## src/rtl/dmem_arb_pkg.sv

```systemverilog
// Shared types and defaults for the data-memory arbiter.
package dmem_arb_pkg;

    typedef enum logic [1:0] {
        IDLE,
        ACCESS,
        RESP
    } arb_state_e;

    typedef logic port_id_t;

    localparam int unsigned DMEM_DEPTH_WORDS = 1024;

endpackage

```

## src/rtl/dmem_arb_pick.sv

```systemverilog
// Winner selection for the two-port arbiter: round-robin or fixed priority
// with a starvation guard for port 1.
module dmem_arb_pick
    import dmem_arb_pkg::*;
#(
    parameter int unsigned FIXED_PRIO   = 0,
    parameter int unsigned STARVE_LIMIT = 4
) (
    input  logic       clk,
    input  logic       rst_n,
    input  logic [1:0] req_i,
    input  logic       take_i,
    output port_id_t   winner_o
);

    localparam int unsigned CW = (STARVE_LIMIT < 1) ? 1 : $clog2(STARVE_LIMIT + 1);
    localparam logic [CW-1:0] LIMIT = CW'(STARVE_LIMIT);

    port_id_t      last_grant_q;
    logic [CW-1:0] starve_q;
    port_id_t      winner;

    always_comb begin
        winner = port_id_t'(req_i[1] & ~req_i[0]);
        if (req_i == 2'b11) begin
            if (FIXED_PRIO != 0) begin
                winner = port_id_t'(starve_q == LIMIT);
            end else begin
                winner = ~last_grant_q;
            end
        end
    end

    assign winner_o = winner;

    // starve_q saturates at LIMIT; it only steers the tie case in fixed mode.
    always_ff @(posedge clk or negedge rst_n) begin
        if (!rst_n) begin
            last_grant_q <= 1'b1;
            starve_q     <= '0;
        end else if (take_i) begin
            last_grant_q <= winner;
            if (winner == 1'b1) begin
                starve_q <= '0;
            end else if (req_i[1] && (starve_q != LIMIT)) begin
                starve_q <= starve_q + 1'b1;
            end
        end
    end

endmodule

```

## src/rtl/dmem_arbiter.sv

```systemverilog
// Two-port arbiter in front of a single-port combinational data memory:
// grant in IDLE, one registered access cycle, then a one-cycle response.
module dmem_arbiter
    import dmem_arb_pkg::*;
#(
    parameter int unsigned DEPTH_WORDS  = DMEM_DEPTH_WORDS,
    parameter int unsigned FIXED_PRIO   = 0,
    parameter int unsigned STARVE_LIMIT = 4
) (
    input  logic        clk,
    input  logic        rst_n,
    input  logic        p0_req,
    input  logic        p0_we,
    input  logic [31:0] p0_addr,
    input  logic [31:0] p0_wdata,
    output logic        p0_gnt,
    output logic        p0_rvalid,
    output logic [31:0] p0_rdata,
    output logic        p0_err,
    input  logic        p1_req,
    input  logic        p1_we,
    input  logic [31:0] p1_addr,
    input  logic [31:0] p1_wdata,
    output logic        p1_gnt,
    output logic        p1_rvalid,
    output logic [31:0] p1_rdata,
    output logic        p1_err,
    output logic        mem_we,
    output logic        mem_re,
    output logic [31:0] mem_addr,
    output logic [31:0] mem_wdata,
    input  logic [31:0] mem_rdata
);

    arb_state_e  state_q;
    port_id_t    port_q;
    port_id_t    winner;
    logic        we_q;
    logic        err_q;
    logic        mem_we_q;
    logic        mem_re_q;
    logic [31:0] mem_addr_q;
    logic [31:0] mem_wdata_q;
    logic        p0_rvalid_q;
    logic        p1_rvalid_q;
    logic        p0_err_q;
    logic        p1_err_q;
    logic [31:0] p0_rdata_q;
    logic [31:0] p1_rdata_q;

    logic        take;
    logic        sel_we;
    logic        sel_err;
    logic [31:0] sel_addr;
    logic [31:0] sel_wdata;
    logic [31:0] rd_word;

    // Grant is Mealy; qualifying with rst_n keeps gnt low throughout reset.
    assign take   = rst_n & (state_q == IDLE) & (p0_req | p1_req);
    assign p0_gnt = take & (winner == 1'b0);
    assign p1_gnt = take & (winner == 1'b1);

    dmem_arb_pick #(
        .FIXED_PRIO   (FIXED_PRIO),
        .STARVE_LIMIT (STARVE_LIMIT)
    ) u_pick (
        .clk      (clk),
        .rst_n    (rst_n),
        .req_i    ({p1_req, p0_req}),
        .take_i   (take),
        .winner_o (winner)
    );

    always_comb begin
        sel_we    = (winner == 1'b1) ? p1_we    : p0_we;
        sel_addr  = (winner == 1'b1) ? p1_addr  : p0_addr;
        sel_wdata = (winner == 1'b1) ? p1_wdata : p0_wdata;
        sel_err   = (sel_addr[1:0] != 2'b00) ||
                    ({2'b00, sel_addr[31:2]} >= 32'(DEPTH_WORDS));
        rd_word   = (!we_q && !err_q) ? mem_rdata : '0;
    end

    always_ff @(posedge clk or negedge rst_n) begin
        if (!rst_n) begin
            state_q     <= IDLE;
            port_q      <= 1'b0;
            we_q        <= 1'b0;
            err_q       <= 1'b0;
            mem_we_q    <= 1'b0;
            mem_re_q    <= 1'b0;
            mem_addr_q  <= '0;
            mem_wdata_q <= '0;
            p0_rvalid_q <= 1'b0;
            p1_rvalid_q <= 1'b0;
            p0_err_q    <= 1'b0;
            p1_err_q    <= 1'b0;
            p0_rdata_q  <= '0;
            p1_rdata_q  <= '0;
        end else begin
            unique case (state_q)
                IDLE: begin
                    if (take) begin
                        port_q      <= winner;
                        we_q        <= sel_we;
                        err_q       <= sel_err;
                        mem_addr_q  <= sel_addr;
                        mem_wdata_q <= sel_wdata;
                        mem_we_q    <= sel_we & ~sel_err;
                        mem_re_q    <= ~sel_we & ~sel_err;
                        state_q     <= ACCESS;
                    end
                end
                ACCESS: begin
                    mem_we_q    <= 1'b0;
                    mem_re_q    <= 1'b0;
                    p0_rvalid_q <= (port_q == 1'b0);
                    p1_rvalid_q <= (port_q == 1'b1);
                    p0_err_q    <= (port_q == 1'b0) & err_q;
                    p1_err_q    <= (port_q == 1'b1) & err_q;
                    p0_rdata_q  <= (port_q == 1'b0) ? rd_word : '0;
                    p1_rdata_q  <= (port_q == 1'b1) ? rd_word : '0;
                    state_q     <= RESP;
                end
                RESP: begin
                    p0_rvalid_q <= 1'b0;
                    p1_rvalid_q <= 1'b0;
                    p0_err_q    <= 1'b0;
                    p1_err_q    <= 1'b0;
                    p0_rdata_q  <= '0;
                    p1_rdata_q  <= '0;
                    state_q     <= IDLE;
                end
                default: state_q <= IDLE;
            endcase
        end
    end

    assign mem_we    = mem_we_q;
    assign mem_re    = mem_re_q;
    assign mem_addr  = mem_addr_q;
    assign mem_wdata = mem_wdata_q;
    assign p0_rvalid = p0_rvalid_q;
    assign p1_rvalid = p1_rvalid_q;
    assign p0_err    = p0_err_q;
    assign p1_err    = p1_err_q;
    assign p0_rdata  = p0_rdata_q;
    assign p1_rdata  = p1_rdata_q;

endmodule
```

## config.mk

```make
export PLATFORM = ihp-sg13g2
export DESIGN_NAME = dmem_arbiter
export DESIGN_NICKNAME = d
export VERILOG_FILES = /design/src/rtl/dmem_arb_pkg.sv /design/src/rtl/dmem_arb_pick.sv /design/src/rtl/dmem_arbiter.sv
export SDC_FILE = /design/constraint.sdc
export NUM_CORES = 1
export LEC_CHECK = 0
export BUFFER_PORTS_ARGS = -buffer_cell sg13g2_buf_4
export CORE_MARGIN = 24
export CORE_UTILIZATION = 25
export DETAILED_ROUTE_END_ITERATION = 10
export GPL_ROUTABILITY_DRIVEN = 1
export SYNTH_ARGS = -nofsm -noshare
export SYNTH_HDL_FRONTEND = slang
export SYNTH_HIERARCHICAL = 1
export SYNTH_SLANG_ARGS = --single-unit
```

## constraint.sdc

```tcl
create_clock -name clk -period 3.05 [get_ports clk]
set_clock_uncertainty 0.15 [all_clocks]
set_input_delay 0.1525 -clock clk [delete_from_list [all_inputs] [get_ports clk]]
set_output_delay 0.1525 -clock clk [all_outputs]
set_load 0.02 [all_outputs]
```

## ihp-sg13g2_excerpts/config.mk

```make
# From ihp-sg13g2/config.mk (excerpt)
# The design's config.mk overrides what is set with ?=.
export DONT_USE_CELLS += \
sg13g2_lgcp_1 \
sg13g2_sighold \
sg13g2_slgcp_1 \
sg13g2_dfrbp_2
export IO_PLACER_V ?= Metal2
export IO_PLACER_H ?= Metal3
export MIN_ROUTING_LAYER    ?= Metal2
export MAX_ROUTING_LAYER    ?= Metal5
```

## ihp-sg13g2_excerpts/tech.lef

```lef
# From ihp-sg13g2/lef/sg13g2_tech.lef (excerpt)
LAYER Metal2
  TYPE ROUTING ;
  DIRECTION VERTICAL ;
  PITCH 0.48 ;
  WIDTH 0.20 ;
END Metal2
LAYER Metal3
  TYPE ROUTING ;
  DIRECTION HORIZONTAL ;
  PITCH 0.42 ;
  WIDTH 0.20 ;
END Metal3
LAYER Metal4
  TYPE ROUTING ;
  DIRECTION VERTICAL ;
  PITCH 0.48 ;
  WIDTH 0.20 ;
END Metal4
LAYER Metal5
  TYPE ROUTING ;
  DIRECTION HORIZONTAL ;
  PITCH 0.42 ;
  WIDTH 0.20 ;
END Metal5
# From ihp-sg13g2/lef/sg13g2_stdcell.lef (excerpt)
SITE CoreSite
  CLASS CORE ;
  SIZE 0.48 BY 3.78 ;
END CoreSite
```

## ihp-sg13g2_excerpts/setRC.tcl

```tcl
# From ihp-sg13g2/setRC.tcl (excerpt)
# Resistance in kohm and capacitance in pF, per um of wire. Final timing uses extracted values instead.
set_layer_rc -layer Metal2 -resistance 2.53519E-03 -capacitance 1.69121E-04
set_layer_rc -layer Metal3 -resistance 1.54329E-03 -capacitance 1.82832E-04
set_layer_rc -layer Metal4 -resistance 6.31424E-04 -capacitance 1.66454E-04
set_layer_rc -layer Metal5 -resistance 6.84051E-04 -capacitance 8.57431E-05
set_wire_rc -signal -resistance 2.07259E-03 -capacitance 1.73072E-04
set_wire_rc -clock -resistance 2.48603E-03 -capacitance 1.44812E-04
```

## ihp-sg13g2_excerpts/cells.lib

```liberty
/* Excerpt of the cell library that the flow read, with its values unchanged. It holds, for a
   selection of cell families, the type with the most instances after synthesis of run 1. It also
   covers part of the worst setup path after layout of run 1. Some of that path's arcs have their
   delay table, in full. Further tables are examples, with their first few index points only. Other
   cells, attributes and tables are omitted. */
/* ihp-sg13g2/lib/sg13g2_stdcell_typ_1p20V_25C.lib */
library (sg13g2_stdcell_typ_1p20V_25C) {
  delay_model : table_lookup;
  capacitive_load_unit (1,pf);
  leakage_power_unit : "1pW";
  time_unit : "1ns";
  voltage_unit : "1V";
  input_threshold_pct_fall : 50;
  input_threshold_pct_rise : 50;
  nom_temperature : 25;
  nom_voltage : 1.2;
  output_threshold_pct_fall : 50;
  output_threshold_pct_rise : 50;
  slew_lower_threshold_pct_fall : 20;
  slew_lower_threshold_pct_rise : 20;
  slew_upper_threshold_pct_fall : 80;
  slew_upper_threshold_pct_rise : 80;
  operating_conditions (sg13g2_stdcell_typ_1p20V_25C) {
    process : 1;
    temperature : 25;
    voltage : 1.2;
  }
  lu_table_template (TIMING_DELAY_7x7ds1) {
    variable_1 : input_net_transition;
    variable_2 : total_output_net_capacitance;
  }
  power_lut_template (passive_POWER_7x1ds1) {
    variable_1 : input_transition_time;
  }
  cell (sg13g2_a21oi_1) {
    area : 9.072;
    cell_leakage_power : 114.477;
    pin (Y) {
      direction : "output";
      function : "!((A1*A2)+B1)";
      timing () {
        related_pin : "A1";
        timing_sense : negative_unate;
        timing_type : combinational;
        cell_fall (TIMING_DELAY_7x7ds1) {
          index_1 ("0.0186, 0.0966, 0.174, 0.3294, 0.6408, 1.263, 2.5074");
          index_2 ("0.001, 0.0234, 0.039, 0.0648, 0.108, 0.18, 0.3");
          values ( \
            "0.0394872, 0.134277, 0.198303, 0.303911, 0.480465, 0.77393, 1.26324", \
            "0.0686326, 0.176287, 0.240891, 0.346468, 0.522885, 0.816986, 1.30587", \
            "0.0868663, 0.213236, 0.281434, 0.38842, 0.564757, 0.85844, 1.34795", \
            "0.112125, 0.271752, 0.351187, 0.467424, 0.647851, 0.941855, 1.43065", \
            "0.147382, 0.359059, 0.459309, 0.598676, 0.801644, 1.10879, 1.59943", \
            "0.194549, 0.483526, 0.615471, 0.796653, 1.04631, 1.40214, 1.92879", \
            "0.256659, 0.649864, 0.832757, 1.07519, 1.40579, 1.85542, 2.48437" \
          );
        }
      }
    }
    pin (A1) {
      direction : "input";
      capacitance : 0.00301392;
    }
    pin (A2) {
      direction : "input";
      capacitance : 0.00304949;
    }
    pin (B1) {
      direction : "input";
      capacitance : 0.00287829;
    }
  }
  cell (sg13g2_and2_1) {
    area : 9.072;
    pin (X) {
      direction : "output";
      function : "(A*B)";
      timing () {
        related_pin : "B";
        timing_sense : positive_unate;
        timing_type : combinational;
        cell_rise (TIMING_DELAY_7x7ds1) {
          index_1 ("0.0186, 0.0966, 0.174, 0.3294, 0.6408, 1.263, 2.5074");
          index_2 ("0.001, 0.0234, 0.039, 0.0648, 0.108, 0.18, 0.3");
          values ( \
            "0.0708644, 0.139707, 0.183297, 0.254913, 0.374553, 0.573992, 0.906072", \
            "0.101782, 0.171414, 0.21506, 0.286705, 0.406499, 0.60576, 0.938076", \
            "0.12286, 0.19369, 0.237393, 0.309169, 0.428788, 0.628273, 0.960245", \
            "0.153264, 0.226618, 0.270243, 0.341977, 0.461873, 0.661303, 0.993491", \
            "0.194895, 0.275986, 0.319144, 0.390797, 0.510158, 0.709518, 1.04161", \
            "0.249501, 0.343695, 0.388548, 0.460117, 0.57928, 0.778562, 1.11102", \
            "0.321032, 0.436225, 0.485923, 0.559083, 0.679413, 0.879465, 1.2122" \
          );
        }
      }
    }
    pin (A) {
      direction : "input";
      capacitance : 0.00254256;
    }
    pin (B) {
      direction : "input";
      capacitance : 0.00253612;
    }
  }
  cell (sg13g2_dfrbpq_1) {
    area : 48.9888;
    cell_leakage_power : 510.516;
    pin (Q) {
      direction : "output";
      function : "IQ";
    }
    pin (CLK) {
      direction : "input";
      capacitance : 0.00276968;
      internal_power () {
        rise_power (passive_POWER_7x1ds1) {
          index_1 ("0.0186, 0.0966, 0.174");
          values ( \
            "0.0110468, 0.0106605, 0.0106869" \
          );
        }
      }
    }
    pin (D) {
      direction : "input";
      capacitance : 0.00141962;
    }
    pin (RESET_B) {
      direction : "input";
      capacitance : 0.00508666;
    }
    ff (IQ,IQN) {
      clear : "RESET_B'";
      clocked_on : "CLK";
      next_state : "D";
    }
  }
  cell (sg13g2_nand2_1) {
    area : 7.2576;
    cell_leakage_power : 81.2456;
    pin (Y) {
      direction : "output";
      function : "!(A*B)";
    }
    pin (A) {
      direction : "input";
      capacitance : 0.00288593;
    }
    pin (B) {
      direction : "input";
      capacitance : 0.00297812;
    }
  }
  cell (sg13g2_nand2b_1) {
    area : 9.072;
    pin (Y) {
      direction : "output";
      function : "!(!A_N*B)";
      timing () {
        related_pin : "B";
        timing_sense : negative_unate;
        timing_type : combinational;
        cell_rise (TIMING_DELAY_7x7ds1) {
          index_1 ("0.0186, 0.0966, 0.174, 0.3294, 0.6408, 1.263, 2.5074");
          index_2 ("0.001, 0.0234, 0.039, 0.0648, 0.108, 0.18, 0.3");
          values ( \
            "0.0261567, 0.0904872, 0.133911, 0.205497, 0.325273, 0.524883, 0.85685", \
            "0.0523392, 0.133828, 0.178331, 0.250164, 0.369948, 0.569893, 0.901993", \
            "0.0661732, 0.168479, 0.217948, 0.292339, 0.412477, 0.611799, 0.94405", \
            "0.0846568, 0.222798, 0.284512, 0.370442, 0.498059, 0.700032, 1.03219", \
            "0.107456, 0.302077, 0.38495, 0.496777, 0.649932, 0.870633, 1.21111", \
            "0.133244, 0.404969, 0.52356, 0.674861, 0.878904, 1.1514, 1.53669", \
            "0.157814, 0.532113, 0.700797, 0.920418, 1.20266, 1.57268, 2.06406" \
          );
        }
      }
    }
    pin (A_N) {
      direction : "input";
      capacitance : 0.00224218;
    }
    pin (B) {
      direction : "input";
      capacitance : 0.00302537;
    }
  }
  cell (sg13g2_nor2_1) {
    area : 7.2576;
    cell_leakage_power : 82.9235;
    pin (Y) {
      direction : "output";
      function : "!(A+B)";
    }
    pin (A) {
      direction : "input";
      capacitance : 0.00304068;
    }
    pin (B) {
      direction : "input";
      capacitance : 0.00291906;
    }
  }
  cell (sg13g2_o21ai_1) {
    area : 9.072;
    cell_leakage_power : 126.64;
    pin (Y) {
      direction : "output";
      function : "!((A1+A2)*B1)";
    }
    pin (A1) {
      direction : "input";
      capacitance : 0.00337155;
    }
    pin (A2) {
      direction : "input";
      capacitance : 0.0033406;
    }
    pin (B1) {
      direction : "input";
      capacitance : 0.00320963;
    }
  }
}
```

* Word-level counts from Yosys, hierarchy flattened
Cells that the tools add are included.
** Word-level totals
- Register bits :: 140
- Input bits :: 166
- Output and inout port bits :: 136
- Logic and storage cells :: 65
** Operators by class
- Order comparisons :: 1
- Eq/ne operators :: 4
- Muxes and demuxes :: 19
- Bitwise gates (word level) :: 16
- Reductions and logical operators :: 10
** Operators with widths (number)
- two-way mux 32 bit :: 5
- case mux 32 bit (2 select lines) :: 2
- greater-or-equal comparator 30 x 11 -> 1 bit (second input constant) :: 1
- case mux 1 bit (2 select lines) :: 6
- bitwise AND 1 bit :: 9
- inverter 1 bit :: 6
- nonzero test 2 bit :: 3
- equality test 2 bit (second input constant) :: 2
- two-way mux 1 bit :: 4
- case mux 2 bit (2 select lines) :: 1
- AND reduction 2 bit :: 2
- equality test 2 x 1 -> 1 bit (second input constant) :: 1
- zero test 1 bit :: 2
- zero test 2 bit :: 1
- two-way mux 2 bit :: 1
- != test 2 bit (second input constant) :: 1
- logical AND 1 bit :: 1
- logical OR 1 bit :: 1
- bitwise OR 1 bit :: 1

* Longest topological paths before layout
Gate-level depths: netlist of run 1.
- Depth after elaboration :: 10
- Gate-level depth with buffers :: 8
- Depth with buffers taken out :: 6

* Cells and area by module
The synthesis of run 1 kept the hierarchy.
** By module, submodules not included
- dmem_arbiter :: times used 1, cells each 658, area each 11403.5 um^2, seq. area each 6809.4 um^2
- dmem_arb_pick :: times used 1, cells each 6, area each 92.5 um^2, seq. area each 49.0 um^2

* Worst setup path before layout of run 1
Ideal clock, no wire load.
- Path kind :: register to register
- From :: register u_pick.last_grant_q
- To :: register mem_re_q, in the netlist mem_re
- Library setup time :: 117 ps
- Arrival time :: 895 ps
- Required time :: 2783 ps
- Path slack :: 1888 ps
- Cell stages (with the launch flop) :: 8
- Path buffers :: 1
- Clock period less this slack :: 1162 ps
- Path through :: dfrbpq_1 nand2b_1 and2_1 buf_2 mux2_1 or4_1 a21oi_1 a21o_1
** Between the ends
- Longest elaborated chain between the ends :: 9
- Elaborated cells on any way between the ends :: 12
- Those cells by class :: order compare (1); mux (5); bitwise (4); reduce/logical (2)
** RTL lines
- start, declared :: RTL line dmem_arb_pick.sv:19 : port_id_t last_grant_q;
- start signal, assigned :: RTL line dmem_arb_pick.sv:42 : last_grant_q <= winner;
- inverter 1 bit * :: RTL line dmem_arb_pick.sv:29 : winner = ~last_grant_q;
- two-way mux 1 bit * :: RTL line dmem_arb_pick.sv:25 : if (req_i == 2'b11) begin
- net winner :: RTL line dmem_arbiter.sv:37 : port_id_t winner;
- two-way mux 32 bit :: RTL line dmem_arbiter.sv:76 : sel_addr = (winner == 1'b1) ? p1_addr : p0_addr;
- greater-or-equal comparator 30 x 11 -> 1 bit or nonzero test 2 bit (tied branches) :: RTL line dmem_arbiter.sv:79, dmem_arbiter.sv:78
- logical OR 1 bit :: RTL line dmem_arbiter.sv:78 : sel_err = (sel_addr[1:0] != 2'b00) ||
- inverter 1 bit :: RTL line dmem_arbiter.sv:109 : mem_re_q <= ~sel_we & ~sel_err;
- bitwise AND 1 bit * :: RTL line dmem_arbiter.sv:109
- two-way mux 1 bit * :: RTL line dmem_arbiter.sv:102 : if (take) begin
- case mux 1 bit (2 select lines) * :: RTL line dmem_arbiter.sv:100 : unique case (state_q)
- end signal, assigned :: RTL line dmem_arbiter.sv:109
- end, declared :: RTL line dmem_arbiter.sv:41 : logic mem_re_q;
The timed path passes the listed nets; every way through them passes the cells marked *. The select of a mux whose other input is x is not followed.
A chain may end at the register's enable or synchronous reset.

* Final worst setup path of run 1
- From :: input p0_req
- To :: register mem_wdata_q[6], in the netlist mem_wdata[6]
** Between the ends
- Longest elaborated chain between the ends :: 4
- Elaborated cells on any way between the ends :: 8
- Those cells by class :: eq/ne (1); mux (2); bitwise (4); reduce/logical (1)
** RTL lines
- start, declared :: RTL line dmem_arbiter.sv:12 : input logic p0_req,
- inverter 1 bit :: RTL line dmem_arb_pick.sv:24 : winner = port_id_t'(req_i[1] & ~req_i[0]);
- bitwise AND 1 bit :: RTL line dmem_arb_pick.sv:24
- two-way mux 1 bit * :: RTL line dmem_arb_pick.sv:25
- net winner :: RTL line dmem_arbiter.sv:37
- two-way mux 32 bit * :: RTL line dmem_arbiter.sv:77 : sel_wdata = (winner == 1'b1) ? p1_wdata : p0_wdata;
- end signal, assigned :: RTL line dmem_arbiter.sv:107 : mem_wdata_q <= sel_wdata;
- end, declared :: RTL line dmem_arbiter.sv:43 : logic [31:0] mem_wdata_q;
The timed path passes the listed nets; every way through them passes the cells marked *.

* Cells and area after synthesis of run 1, for the excerpt's cell types
** Cells by type
- dfrbpq_1 :: number 140, area 6858.4 um^2
- a21oi_1 :: number 133, area 1206.6 um^2
- nand2_1 :: number 104, area 754.8 um^2
- nor2_1 :: number 69, area 500.8 um^2
- o21ai_1 :: number 68, area 616.9 um^2
- and2_1 :: number 3, area 27.2 um^2
- nand2b_1 :: number 3, area 27.2 um^2
- other types (17) :: number 144, area 1504.1 um^2
- all cells :: number 664, area 11496.0 um^2

* Slew, load and delay along the final worst setup path of run 1
Loads are pin plus wire capacitance. Wire resistance can move a delay away from a plain table lookup.
** Launch
- Path kind :: input to register
- Input arrival :: 0.1525 ns
** Arcs
- dlygate4sd3_1 :: pins A->X, edges fall->fall, input wire delay 0.0000 ns, input slew 0.0001 ns, fanout 1, load capacitance 0.0048 pF, cell delay 0.3621 ns, arrival at the output 0.5146 ns
- buf_4 :: pins A->X, edges fall->fall, input wire delay 0.0000 ns, input slew 0.0420 ns, fanout 2, load capacitance 0.0132 pF, cell delay 0.0821 ns, arrival at the output 0.5968 ns
- nand2b_1 :: pins B->Y, edges fall->rise, input wire delay 0.0002 ns, input slew 0.0255 ns, fanout 2, load capacitance 0.0080 pF, cell delay 0.0489 ns, arrival at the output 0.6459 ns
- and2_1 :: pins B->X, edges rise->rise, input wire delay 0.0000 ns, input slew 0.0459 ns, fanout 6, load capacitance 0.0303 pF, cell delay 0.1698 ns, arrival at the output 0.8157 ns
- buf_1 :: pins A->X, edges rise->rise, input wire delay 0.0005 ns, input slew 0.1301 ns, fanout 8, load capacitance 0.0558 pF, cell delay 0.2474 ns, arrival at the output 1.0637 ns
- buf_1 :: pins A->X, edges rise->rise, input wire delay 0.0029 ns, input slew 0.2315 ns, fanout 8, load capacitance 0.0358 pF, cell delay 0.2166 ns, arrival at the output 1.2832 ns
- buf_1 :: pins A->X, edges rise->rise, input wire delay 0.0010 ns, input slew 0.1521 ns, fanout 8, load capacitance 0.0300 pF, cell delay 0.1830 ns, arrival at the output 1.4672 ns
- buf_1 :: pins A->X, edges rise->rise, input wire delay 0.0005 ns, input slew 0.1288 ns, fanout 8, load capacitance 0.0304 pF, cell delay 0.1776 ns, arrival at the output 1.6452 ns
- a21oi_1 :: pins A1->Y, edges rise->fall, input wire delay 0.0002 ns, input slew 0.1299 ns, fanout 1, load capacitance 0.0048 pF, cell delay 0.0963 ns, arrival at the output 1.7418 ns
- dlygate4sd3_1 :: pins A->X, edges fall->fall, input wire delay 0.0001 ns, input slew 0.0654 ns, fanout 1, load capacitance 0.0060 pF, cell delay 0.4023 ns, arrival at the output 2.1441 ns
- a21oi_1 :: pins A2->Y, edges fall->rise, input wire delay 0.0001 ns, input slew 0.0452 ns, fanout 1, load capacitance 0.0057 pF, cell delay 0.0926 ns, arrival at the output 2.2368 ns
** At the end point
- Arrival time :: 2.2369 ns
- Required time :: 3.1258 ns
- Path slack :: 0.8889 ns

==> summary.txt, run 1 <==
LEAKAGE -> 1780 nW
Slew headroom -> 0.859
post-synth top area share -> 0.597
CTS H-tree lvls -> 5
Post-Layout Cell Count -> 1230
Vias -> 6598
status -> complete, but fails checks
Pwr Density -> 311 nW/µm²
most used cell, CP -> buf_1
switching portion of total power -> 0.208
Site Rows -> 56
grt Metal4 use -> 0.000251
IO Pins -> 302
Final period util -> 0.709
WHS -> 0.0287 ns
Synth Register Bits -> 140
die area -> 68900 µm²
origin of the critical flop-to-flop path -> u_pick/last_grant_q
vias in the first global route -> 7355
first drt pass iteration count -> 4
Max-cap violations -> 0
FMAX -> 463 MHz
WL final -> 38.1 mm
GPL Wtd Cong -> 0.613
worst slew pin tran -> 0.352 ns
Core ar. -> 45300 µm²
Clock transition at path regs -> 0.03 ns
# clock sinks -> 140
wire per inst -> 31.0 µm
Syn Area/Cell -> 17.3 µm²
cells on worst reg2reg path -> 9
crit end category -> flip-flop
part of the Yosys area used for sequential elements -> 0.597
Final Max Slew Viols -> 0
Initial Utilization -> 0.254
CP Cell Sequence -> dlygate4sd3_1 > buf_4 > nand2b_1 > and2_1 > buf_1 > buf_1 > buf_1 > buf_1 > a21oi_1 > dlygate4sd3_1 > a21oi_1
GR Metal3 Demand/Resource -> 0.130
r2r endpoint -> mem_wdata[6]
grt Metal2 use -> 0.165
Comb power frac -> 0.184
synthesized cell area -> 11500 µm²
gr usage total -> 0.0731
Reg2Reg Setup Slack -> 0.92 ns
detailed placer's ending HPWL -> 29.2 mm
VDD IR-drop max -> 6.05 mV
Clock Path Buffers -> 3
synth top area cells -> dfrbpq_1, a21oi_1, nand2_1, o21ai_1, nor2b_1
die width -> 262 µm
initial antenna violation count -> 0
global-route wire length before repair -> 56.4 mm
Syn Nets -> 830
Vert. Die Dim -> 262 µm
failing checks -> fanout limit
hold-critical path depth -> 5
endpoints failing setup -> 0
Startpoint Class -> primary input
largest net degree at the start of global routing -> 17
Setup TNS -> 0 ns
arrival time worst endpoint -> 2.24 ns
most used routing layer -> Metal2
critical hold path startpoint -> p0_addr[30]
cell-internal power -> 4.97 mW
top_reg_cell synth -> dfrbpq_1
worst skew pair latency -> 0.37 ns
# diodes -> 0
Area Overhead vs Synth -> 75.8%
postcts setup bufs -> 0
placed cell count -> 1003
Sw Pwr -> 1.31 mW
Worst Hold Class -> primary input to flip-flop
remaining global-route overflow -> 0
remaining antenna violation count -> 0
Tap Cells -> 0
Via density -> 5.36
CP Max Fanout -> 8
max-fanout violation count -> 1
CP Class -> primary input to flip-flop
worst hold path endpoint -> err_q
Unique masters post-synth -> 24
Port Buffer Count -> 301
share of cells above drive strength 1 -> 0.285
nets@finish -> 1386
DR DRC count -> 0
Clk pwr share -> 0.358
Final Hold Viols -> 0
CTS root buf -> buf_8
CP required -> 3.13 ns
top-count cell post-synth -> dfrbpq_1
CTS tree -> done
Initial DRC Count -> 340
Tmin final -> 2.16 ns
top cell type by total area after synthesis -> dfrbpq_1
crit path max-delay cell type -> dlygate4sd3_1
Post-synth top cells -> dfrbpq_1, a21oi_1, nand2_1, nor2_1, o21ai_1
Worst path max stage delay -> 0.40 ns
Mapped Cells -> 664
number of synthesis warnings -> 4
Seq pwr share -> 0.457
unrepaired setup endpoints after global routing -> false
CTS buffer count -> 49
-- how the worst max path moves through the flow --
stage	end	slack [ns]	cells after the start	start
2_1_floorplan	mem_re	1.89	7	u_pick/last_grant_q
3_3_place_gp	p1_rdata[21]	1.25	7	rst_n
3_5_place_dp	p1_rdata[21]	1.18	7	rst_n
4_1_cts	mem_wdata[3]	0.92	12	p0_req
5_1_grt	mem_wdata[6]	0.67	9	u_pick/last_grant_q
6_report	mem_wdata[6]	0.89	11	p0_req
-- layout by cell type, fill, tap and decap left out, types with 3 or more instances in the layout --
cell	Yosys	final
buf_4	11	301
dlygate4sd3_1	0	166
dfrbpq_1	140	140
a21oi_1	133	133
nand2_1	104	104
buf_1	16	87
nor2_1	69	69
o21ai_1	68	68
nor2b_1	67	67
buf_8	4	33
inv_1	4	16
buf_16	1	16
nor4_1	10	10
nand2b_1	3	3
and2_1	3	3
a21o_1	3	3
-- registers in the layout, summed over array words and instances, names as in the netlist --
name	flops
port_q	1
p1_err	1
mem_re	1
mem_we	1
p0_rdata	32
p0_err	1
p1_rvalid	1
p1_rdata	32
we_q	1
err_q	1
p0_rvalid	1
mem_addr	32
u_pick/last_grant_q	1
state_q	2
mem_wdata	32
-- layout make-up --
class                      count  area, µm²
clock buffer                  49       1500
clock inverter                12       65.3
fill                        2628      25100
inverter                       5       39.9
multi-input combinational    470       4030
sequential                   140       6860
timing repair buffer         554       7710
-- through the flow --
step / utilization / instance area, µm² / setup WS, ns / power (mW)
after detailed placement: 0.351 / 15900 / 1.18 / 3.85
final: 0.446 / 20200 / 0.889 / 6.28
after CTS: 0.446 / 20200 / 0.918 / 6.32
after global routing: 0.446 / 20200 / 0.666 / 6.53
after floorplan: - / 11500 / 1.89 / 3.29
after global placement: 0.351 / 15900 / 1.25 / 3.84
-- power by group through the flow --
stage               clock network [mW]  logic [mW]  registers [mW]
finish                            2.25        1.16            2.87
global route                      2.39        1.25            2.89
CTS                               2.29        1.15            2.87
detailed placement                   0       0.958            2.89
global placement                     0       0.948            2.89
floorplan                            0       0.289            3.00
-- logic make-up after synthesis --
logic type	share of synthesized area
AO/OA/AOI/OAI	0.163
XOR/XNOR	0.00126
buffers and inverters	0.0530
flip-flops	0.597
multiplexers	0.00316
AND/OR/NAND/NOR	0.183
-- what timing repair did --
item / in CTS / in global routing
setup endpoints to repair: 0 / 0
resized for setup: 0 / 0
hold endpoints to repair: 131 / 0
hold buffers: 166 / 0
-- per-layer routing --
layer / vias to the layer above / routed length (µm)
Metal1: 3464 / -
Metal4: 4 / 262
Metal5: - / 129
Metal2: 3072 / 18600
Metal3: 58 / 19100
-- worst max-delay path, delay by kind of cell --
| family | cells | cell delay (ns) |
|---|---|---|
| AO/OA/AOI/OAI | 2 | 0.19 |
| buffers and inverters | 7 | 1.67 |
| AND/OR/NAND/NOR | 2 | 0.22 |
No activity file was read; power rests on OpenSTA's default activity.
==> inputs of run 2 (changes only) <==
- clock period: 3.05 -> 1.7 ns (I/O delays scaled with it)
==> run 2 against run 1 <==
Net effect:
- critical path depth down 2
- worst hold slack better by 0.026 ns
- first-iteration DRC count is 5.0% lower
- final cell count rose by 2.1%
- global-route usage grew 0.49 points
- register-to-register slack got worse by 0.83 ns
- largest power group unchanged
- via count increased by 4.7%
- the run still ends with fanout limit unresolved
- sequential power is 80% higher
- sequential share of layout area decreased by 0.45 points
- setup slack got worse by 0.80 ns
- design area grew 1.4%
- power is 80% higher
==> summary.txt, run 2 (synthesized netlist as in run 1, its figures left out) <==
Core ar. -> 45300 µm² (unchanged)
Final period util -> 0.949
arrival time worst endpoint -> 1.70 ns (-0.54 ns)
crit path max-delay cell type -> dlygate4sd3_1
Tap Cells -> 0 (unchanged)
Via density -> 5.50 (+2.5%)
IO Pins -> 302 (unchanged)
Area Overhead vs Synth -> 78.2%
CTS root buf -> buf_8
Initial Utilization -> 0.254 (unchanged)
CP delay by family, top -> buffers and inverters
# clock sinks -> 140 (unchanged)
die width -> 262 µm (unchanged)
CP required -> 1.79 ns (-1.34 ns)
Vias -> 6905 (+4.7%)
Clk pwr share -> 0.358 (about the same)
Worst Hold Class -> primary input to flip-flop
postcts setup bufs -> 0 (unchanged)
CP Cell Sequence -> nand2b_1 > and2_2 > buf_4 > buf_4 > buf_2 > nor2b_1 > a21oi_1 > dlygate4sd3_1 > a21oi_1
remaining antenna violation count -> 0 (unchanged)
Max-cap violations -> 0 (unchanged)
worst skew pair latency -> 0.37 ns (about the same)
WL final -> 40.8 mm (+7.0%)
Buf+Inv Stages, Crit Path -> 4 (-3)
Initial DRC Count -> 323 (-5.0%)
crit end category -> flip-flop
largest net degree at the start of global routing -> 17 (unchanged)
Worst path max stage delay -> 0.39 ns (about the same)
Comb power frac -> 0.185 (about the same)
DR WL Metal3 -> 20.4 mm (+7.1%)
area of the multi-input gates -> 4040 µm² (+0.18%)
vias in the first global route -> 7496 (+1.9%)
CP startpoint -> u_pick/last_grant_q
Startpoint Class -> flip-flop
origin of the critical flop-to-flop path -> u_pick/last_grant_q
endpoints failing setup -> 0 (unchanged)
Pwr Density -> 552 nW/µm² (+78%)
LEAKAGE -> 1780 nW (-0.24%)
Clock transition at path regs -> 0.03 ns (about the same)
Setup TNS -> 0 ns (unchanged)
gr usage total -> 0.0781 (+0.00492)
unrepaired setup endpoints after global routing -> false
switching portion of total power -> 0.214 (+0.00542)
CP Class -> flip-flop to flip-flop
Final Hold Viols -> 0 (unchanged)
most frequent cells in the layout -> buf_4, dlygate4sd3_1, dfrbpq_1
max-fanout violation count -> 1 (unchanged)
Tmin final -> 1.61 ns
cell-internal power -> 8.89 mW (+79%)
nets@finish -> 1412 (+1.9%)
failing checks -> fanout limit
share of cells above drive strength 1 -> 0.293 (+0.00763)
Seq pwr share -> 0.457 (about the same)
commonest non-fill, non-tap cell in the layout -> buf_4
initial antenna violation count -> 0 (unchanged)
first drt pass iteration count -> 4 (unchanged)
Metal4 wire len -> 1.11 mm (+320%)
critical hold path startpoint -> p0_addr[16]
Clock Path Buffers -> 3 (unchanged)
worst slew pin tran -> 0.417 ns (+0.0646 ns)
DR DRC count -> 0 (unchanged)
Site Rows -> 56 (unchanged)
# fillers -> 2582 (-1.8%)
dpl ws -> 0.278 ns (-0.907 ns)
die area -> 68900 µm² (unchanged)
register area -> 6860 µm² (unchanged)
detailed placer's ending HPWL -> 30.1 mm (+2.9%)
remaining global-route overflow -> 0 (unchanged)
CTS buffer count -> 49 (unchanged)
status -> complete, but fails checks
# diodes -> 0 (unchanged)
post-route Metal2 wirelength -> 19.2 mm (+3.0%)
Port Buffer Count -> 301 (unchanged)
CTS tree -> done
GPL Wtd Cong -> 0.618 (+0.87%)
Final Max Slew Viols -> 0 (unchanged)
VDD IR-drop max -> 15.5 mV (+160%)
wire per inst -> 32.5 µm (+4.8%)
Sw Pwr -> 2.42 mW (+85%)
Vert. Die Dim -> 262 µm (unchanged)
Slew headroom -> 0.834 (-0.0258)
global-route wire length before repair -> 59.5 mm (+5.6%)
CP Max Fanout -> 8 (unchanged)
Setup WS post-layout -> 0.0861 ns (-0.803 ns)
FMAX -> 620 MHz
CTS H-tree lvls -> 5 (unchanged)
==> run 2: worst register-to-register path: stages (launching register included) <==
cell           delay, ns
dfrbpq_1            0.18
nand2b_1            0.08
and2_2              0.14
buf_4               0.12
buf_4               0.12
buf_2               0.11
nor2b_1             0.05
a21oi_1             0.08
dlygate4sd3_1       0.39
a21oi_1             0.06
==> run 2: metrics by stage <==
stage / hold slack (ns) / cell area, µm² / instances / util / total power [mW]
2_1_floorplan: 0.0320 / 11500 / 664 / - / 5.90
3_3_place_gp: 0.124 / 16100 / 1025 / 0.355 / 6.93
3_5_place_dp: 0.127 / 16100 / 1025 / 0.355 / 6.94
4_1_cts: 0.0350 / 20500 / 1256 / 0.451 / 11.3
5_1_grt: 0.0544 / 20500 / 1256 / 0.452 / 11.7
6_report: 0.0550 / 20500 / 1256 / 0.452 / 11.3
==> run 2: power groups by stage <==
stage	registers [mW]	clock network [mW]	logic, mW
floorplan	5.38	0	0.518
global placement	5.20	0	1.73
detailed placement	5.19	0	1.75
CTS	5.17	4.09	2.05
global route	5.21	4.28	2.24
finish	5.17	4.05	2.09
==> run 2: repair_timing <==
item | in CTS | in global routing
gates resized for setup | 0 | 12
endpoints found under the hold margin | 143 | 1
hold buffers | 170 | 1
endpoints found under the setup margin | 0 | 25
==> run 2: area by class of cell <==
class / instances / area share
Sequential cell: 140 / 0.335
Clock inverter: 12 / 0.00319
Inverter: 5 / 0.00195
Timing Repair Buffer: 580 / 0.390
Clock buffer: 49 / 0.0734
Multi-Input combinational cell: 470 / 0.197
==> run 2: per-layer routing <==
metal   vias to the layer above  global-route usage  share of wire
Metal5                        -                   0        0.00078
Metal3                      126               0.138           0.50
Metal4                        2             0.00257          0.027
Metal1                     3509                   -              -
Metal2                     3268               0.175           0.47
==> run 2: worst paths after layout <==
path                                     end  slack [ns]  cells past startpoint
worst max-delay path             mem_addr[2]        0.09                      9
worst min-delay path                   err_q        0.06                      5
worst max register to register   mem_addr[2]        0.09                      9
worst min register to register   p0_rdata[9]        0.13                      2
max in group asynchronous       mem_wdata[2]        0.43                      6
min in group asynchronous       mem_addr[19]        0.20                      2
==> inputs of run 3 (changes only) <==
- BUFFER_PORTS_ARGS: -buffer_cell sg13g2_buf_4 -> not set
- DONT_BUFFER_PORTS: not set -> 1
- REMOVE_ABC_BUFFERS: not set -> 1
==> run 3 against run 2 <==
Net effect:
- sequential power grew 6.6%
- the run ends with hold timing, fanout limit unresolved
- non-clock buffer count shrank 324
- critical path depth shrank 2
- final cell count shrank 26%
- core utilization shrank 9.7 points
- power shrank 6.3%
- wire length shrank 8.8%
- global-route usage shrank 1.1 points
==> summary.txt, run 3 (synthesized netlist as in run 1, its figures left out) <==
status -> complete, but fails checks
failing checks -> hold timing, fanout limit
FMAX -> 607 MHz (-2.1%)
max-fanout violation count -> 1 (unchanged)
first drt pass iteration count -> 5 (+1)
Max-cap violations -> 0 (unchanged)
CTS buffer count -> 49 (unchanged)
Initial Utilization -> 0.254 (unchanged)
post-layout instance area -> 16100 µm² (-21%)
Reg2Reg Setup Slack -> 0.05 ns (-0.03 ns)
Clock Path Buffers -> 3 (unchanged)
placed cell count -> 697 (-32%)
post-route Metal2 wirelength -> 18.9 mm (-1.5%)
GPL Wtd Cong -> 0.632 (+2.2%)
r2r endpoint -> mem_re
worst skew pair latency -> 0.37 ns (about the same)
worst slew pin tran -> 0.363 ns (-0.0536 ns)
Final Hold Viols -> 140 (+140)
Clock transition at path regs -> 0.03 ns (about the same)
initial antenna violation count -> 0 (unchanged)
CTS tree -> done
global-route wire length before repair -> 50.3 mm (-16%)
WL final -> 37.2 mm (-8.8%)
# diodes -> 0 (unchanged)
Tmin final -> 1.65 ns (+0.0341 ns)
nets@finish -> 1088 (-23%)
Initial DRC Count -> 440 (+36%)
CTS root buf -> buf_8
Slew headroom -> 0.855 (+0.0214)
DR WL Metal3 -> 16.5 mm (-19%)
Final Max Slew Viols -> 0 (unchanged)
endpoints failing setup -> 0 (unchanged)
commonest non-fill, non-tap cell in the layout -> dlygate4sd3_1
share of cells above drive strength 1 -> 0.0826 (-0.210)
die width -> 262 µm (unchanged)
Port Buffer Count -> 0 (-100%)
wire per inst -> 39.9 µm (+23%)
gr usage total -> 0.0671 (-0.0109)
# clock sinks -> 140 (unchanged)
DR DRC count -> 0 (unchanged)
remaining antenna violation count -> 0 (unchanged)
VDD IR-drop max -> 8.97 mV (-42%)
CP Class -> flip-flop to flip-flop
Metal4 wire len -> 1.81 mm (+63%)
# fillers -> 2743 (+6.2%)
WHS -> -0.315 ns (-0.370 ns)
CP required -> 1.81 ns (+0.02 ns)
IO Pins -> 302 (unchanged)
CTS H-tree lvls -> 5 (unchanged)
largest net degree at the start of global routing -> 142 (+125)
Pwr Density -> 659 nW/µm² (+19%)
Vias -> 6090 (-12%)
Startpoint Class -> flip-flop
Worst Hold Class -> primary input to async pin
origin of the critical flop-to-flop path -> u_pick/last_grant_q
Post-Layout Cell Count -> 932 (-26%)
arrival time worst endpoint -> 1.75 ns (+0.05 ns)
Final period util -> 0.969 (+0.0201)
most frequent cells in the layout -> dlygate4sd3_1, dfrbpq_1, a21oi_1
Vert. Die Dim -> 262 µm (unchanged)
post-layout util -> 0.355 (-0.0967)
detailed placer's ending HPWL -> 25.1 mm (-17%)
Setup TNS -> 0 ns (unchanged)
LEAKAGE -> 1980 nW (+12%)
Site Rows -> 56 (unchanged)
Core ar. -> 45300 µm² (unchanged)
Via density -> 6.53 (+19%)
Tap Cells -> 0 (unchanged)
remaining global-route overflow -> 0 (unchanged)
die area -> 68900 µm² (unchanged)
cells on worst reg2reg path -> 7 (-2)
crit end category -> flip-flop
vias in the first global route -> 5771 (-23%)
dpl cell area -> 11600 µm² (-28%)
Area Overhead vs Synth -> 40.0%
CP Max Fanout -> 7 (-1)
## run 3: cell count changes in the layout (fill, tap and decap cells not counted), sizes merged
cell,delta
buf,-327
dlygate4sd3,+4
dlygate4sd2,-1
## run 3: worst max-delay path by stage
stage | start | to
after floorplan | u_pick/last_grant_q | mem_re
after global placement | u_pick/last_grant_q | mem_wdata[1]
after detailed placement | u_pick/last_grant_q | mem_wdata[1]
after CTS | u_pick/last_grant_q | mem_re
after global routing | u_pick/last_grant_q | mem_wdata[2]
final | u_pick/last_grant_q | mem_re
## run 3: critical path: stages, from the launching register on
cell	delay [ns]
dfrbpq_1	0.18
nand2b_1	0.08
and2_2	0.18
mux2_1	0.18
dlygate4sd3_1	0.39
or4_1	0.18
a21oi_1	0.08
a21o_1	0.12
## run 3: cell type report
| cell class | count | area [µm²] | share of cell area |
|---|---|---|---|
| Clock buffer | 49 | 1500 | 0.0934 |
| Timing Repair Buffer | 256 | 3590 | 0.223 |
| Clock inverter | 12 | 65.3 | 0.00406 |
| Multi-Input combinational cell | 470 | 4040 | 0.251 |
| Sequential cell | 140 | 6860 | 0.426 |
| Inverter | 5 | 39.9 | 0.00248 |
## run 3: stage by stage
step	power, mW	worst slack, ns
after floorplan	5.82	-0.697
after global placement	6.18	0.277
after detailed placement	6.20	0.234
after CTS	10.6	0.0160
after global routing	11.0	-0.0105
final	10.6	0.0519
## run 3: repair_timing
| item | CTS | global route |
|---|---|---|
| endpoints found under the setup margin | 0 | 26 |
| hold buffers | 152 | 22 |
| resized for setup | 0 | 18 |
| endpoints found under the hold margin | 274 | 151 |
| setup buffers | 0 | 1 |
## run 3: routing by layer
metal,share of wire,track usage,up-vias
Metal1,-,-,2873
Metal2,0.51,0.164,2957
Metal3,0.44,0.108,258
Metal4,0.049,0.00176,2
Metal5,0.000027,0,-
## run 3: where the power goes
group	switching, mW	internal (mW)	total (mW)
clock	1.25	2.81	4.06
combinational	0.483	0.553	1.04
sequential	0.520	4.99	5.51
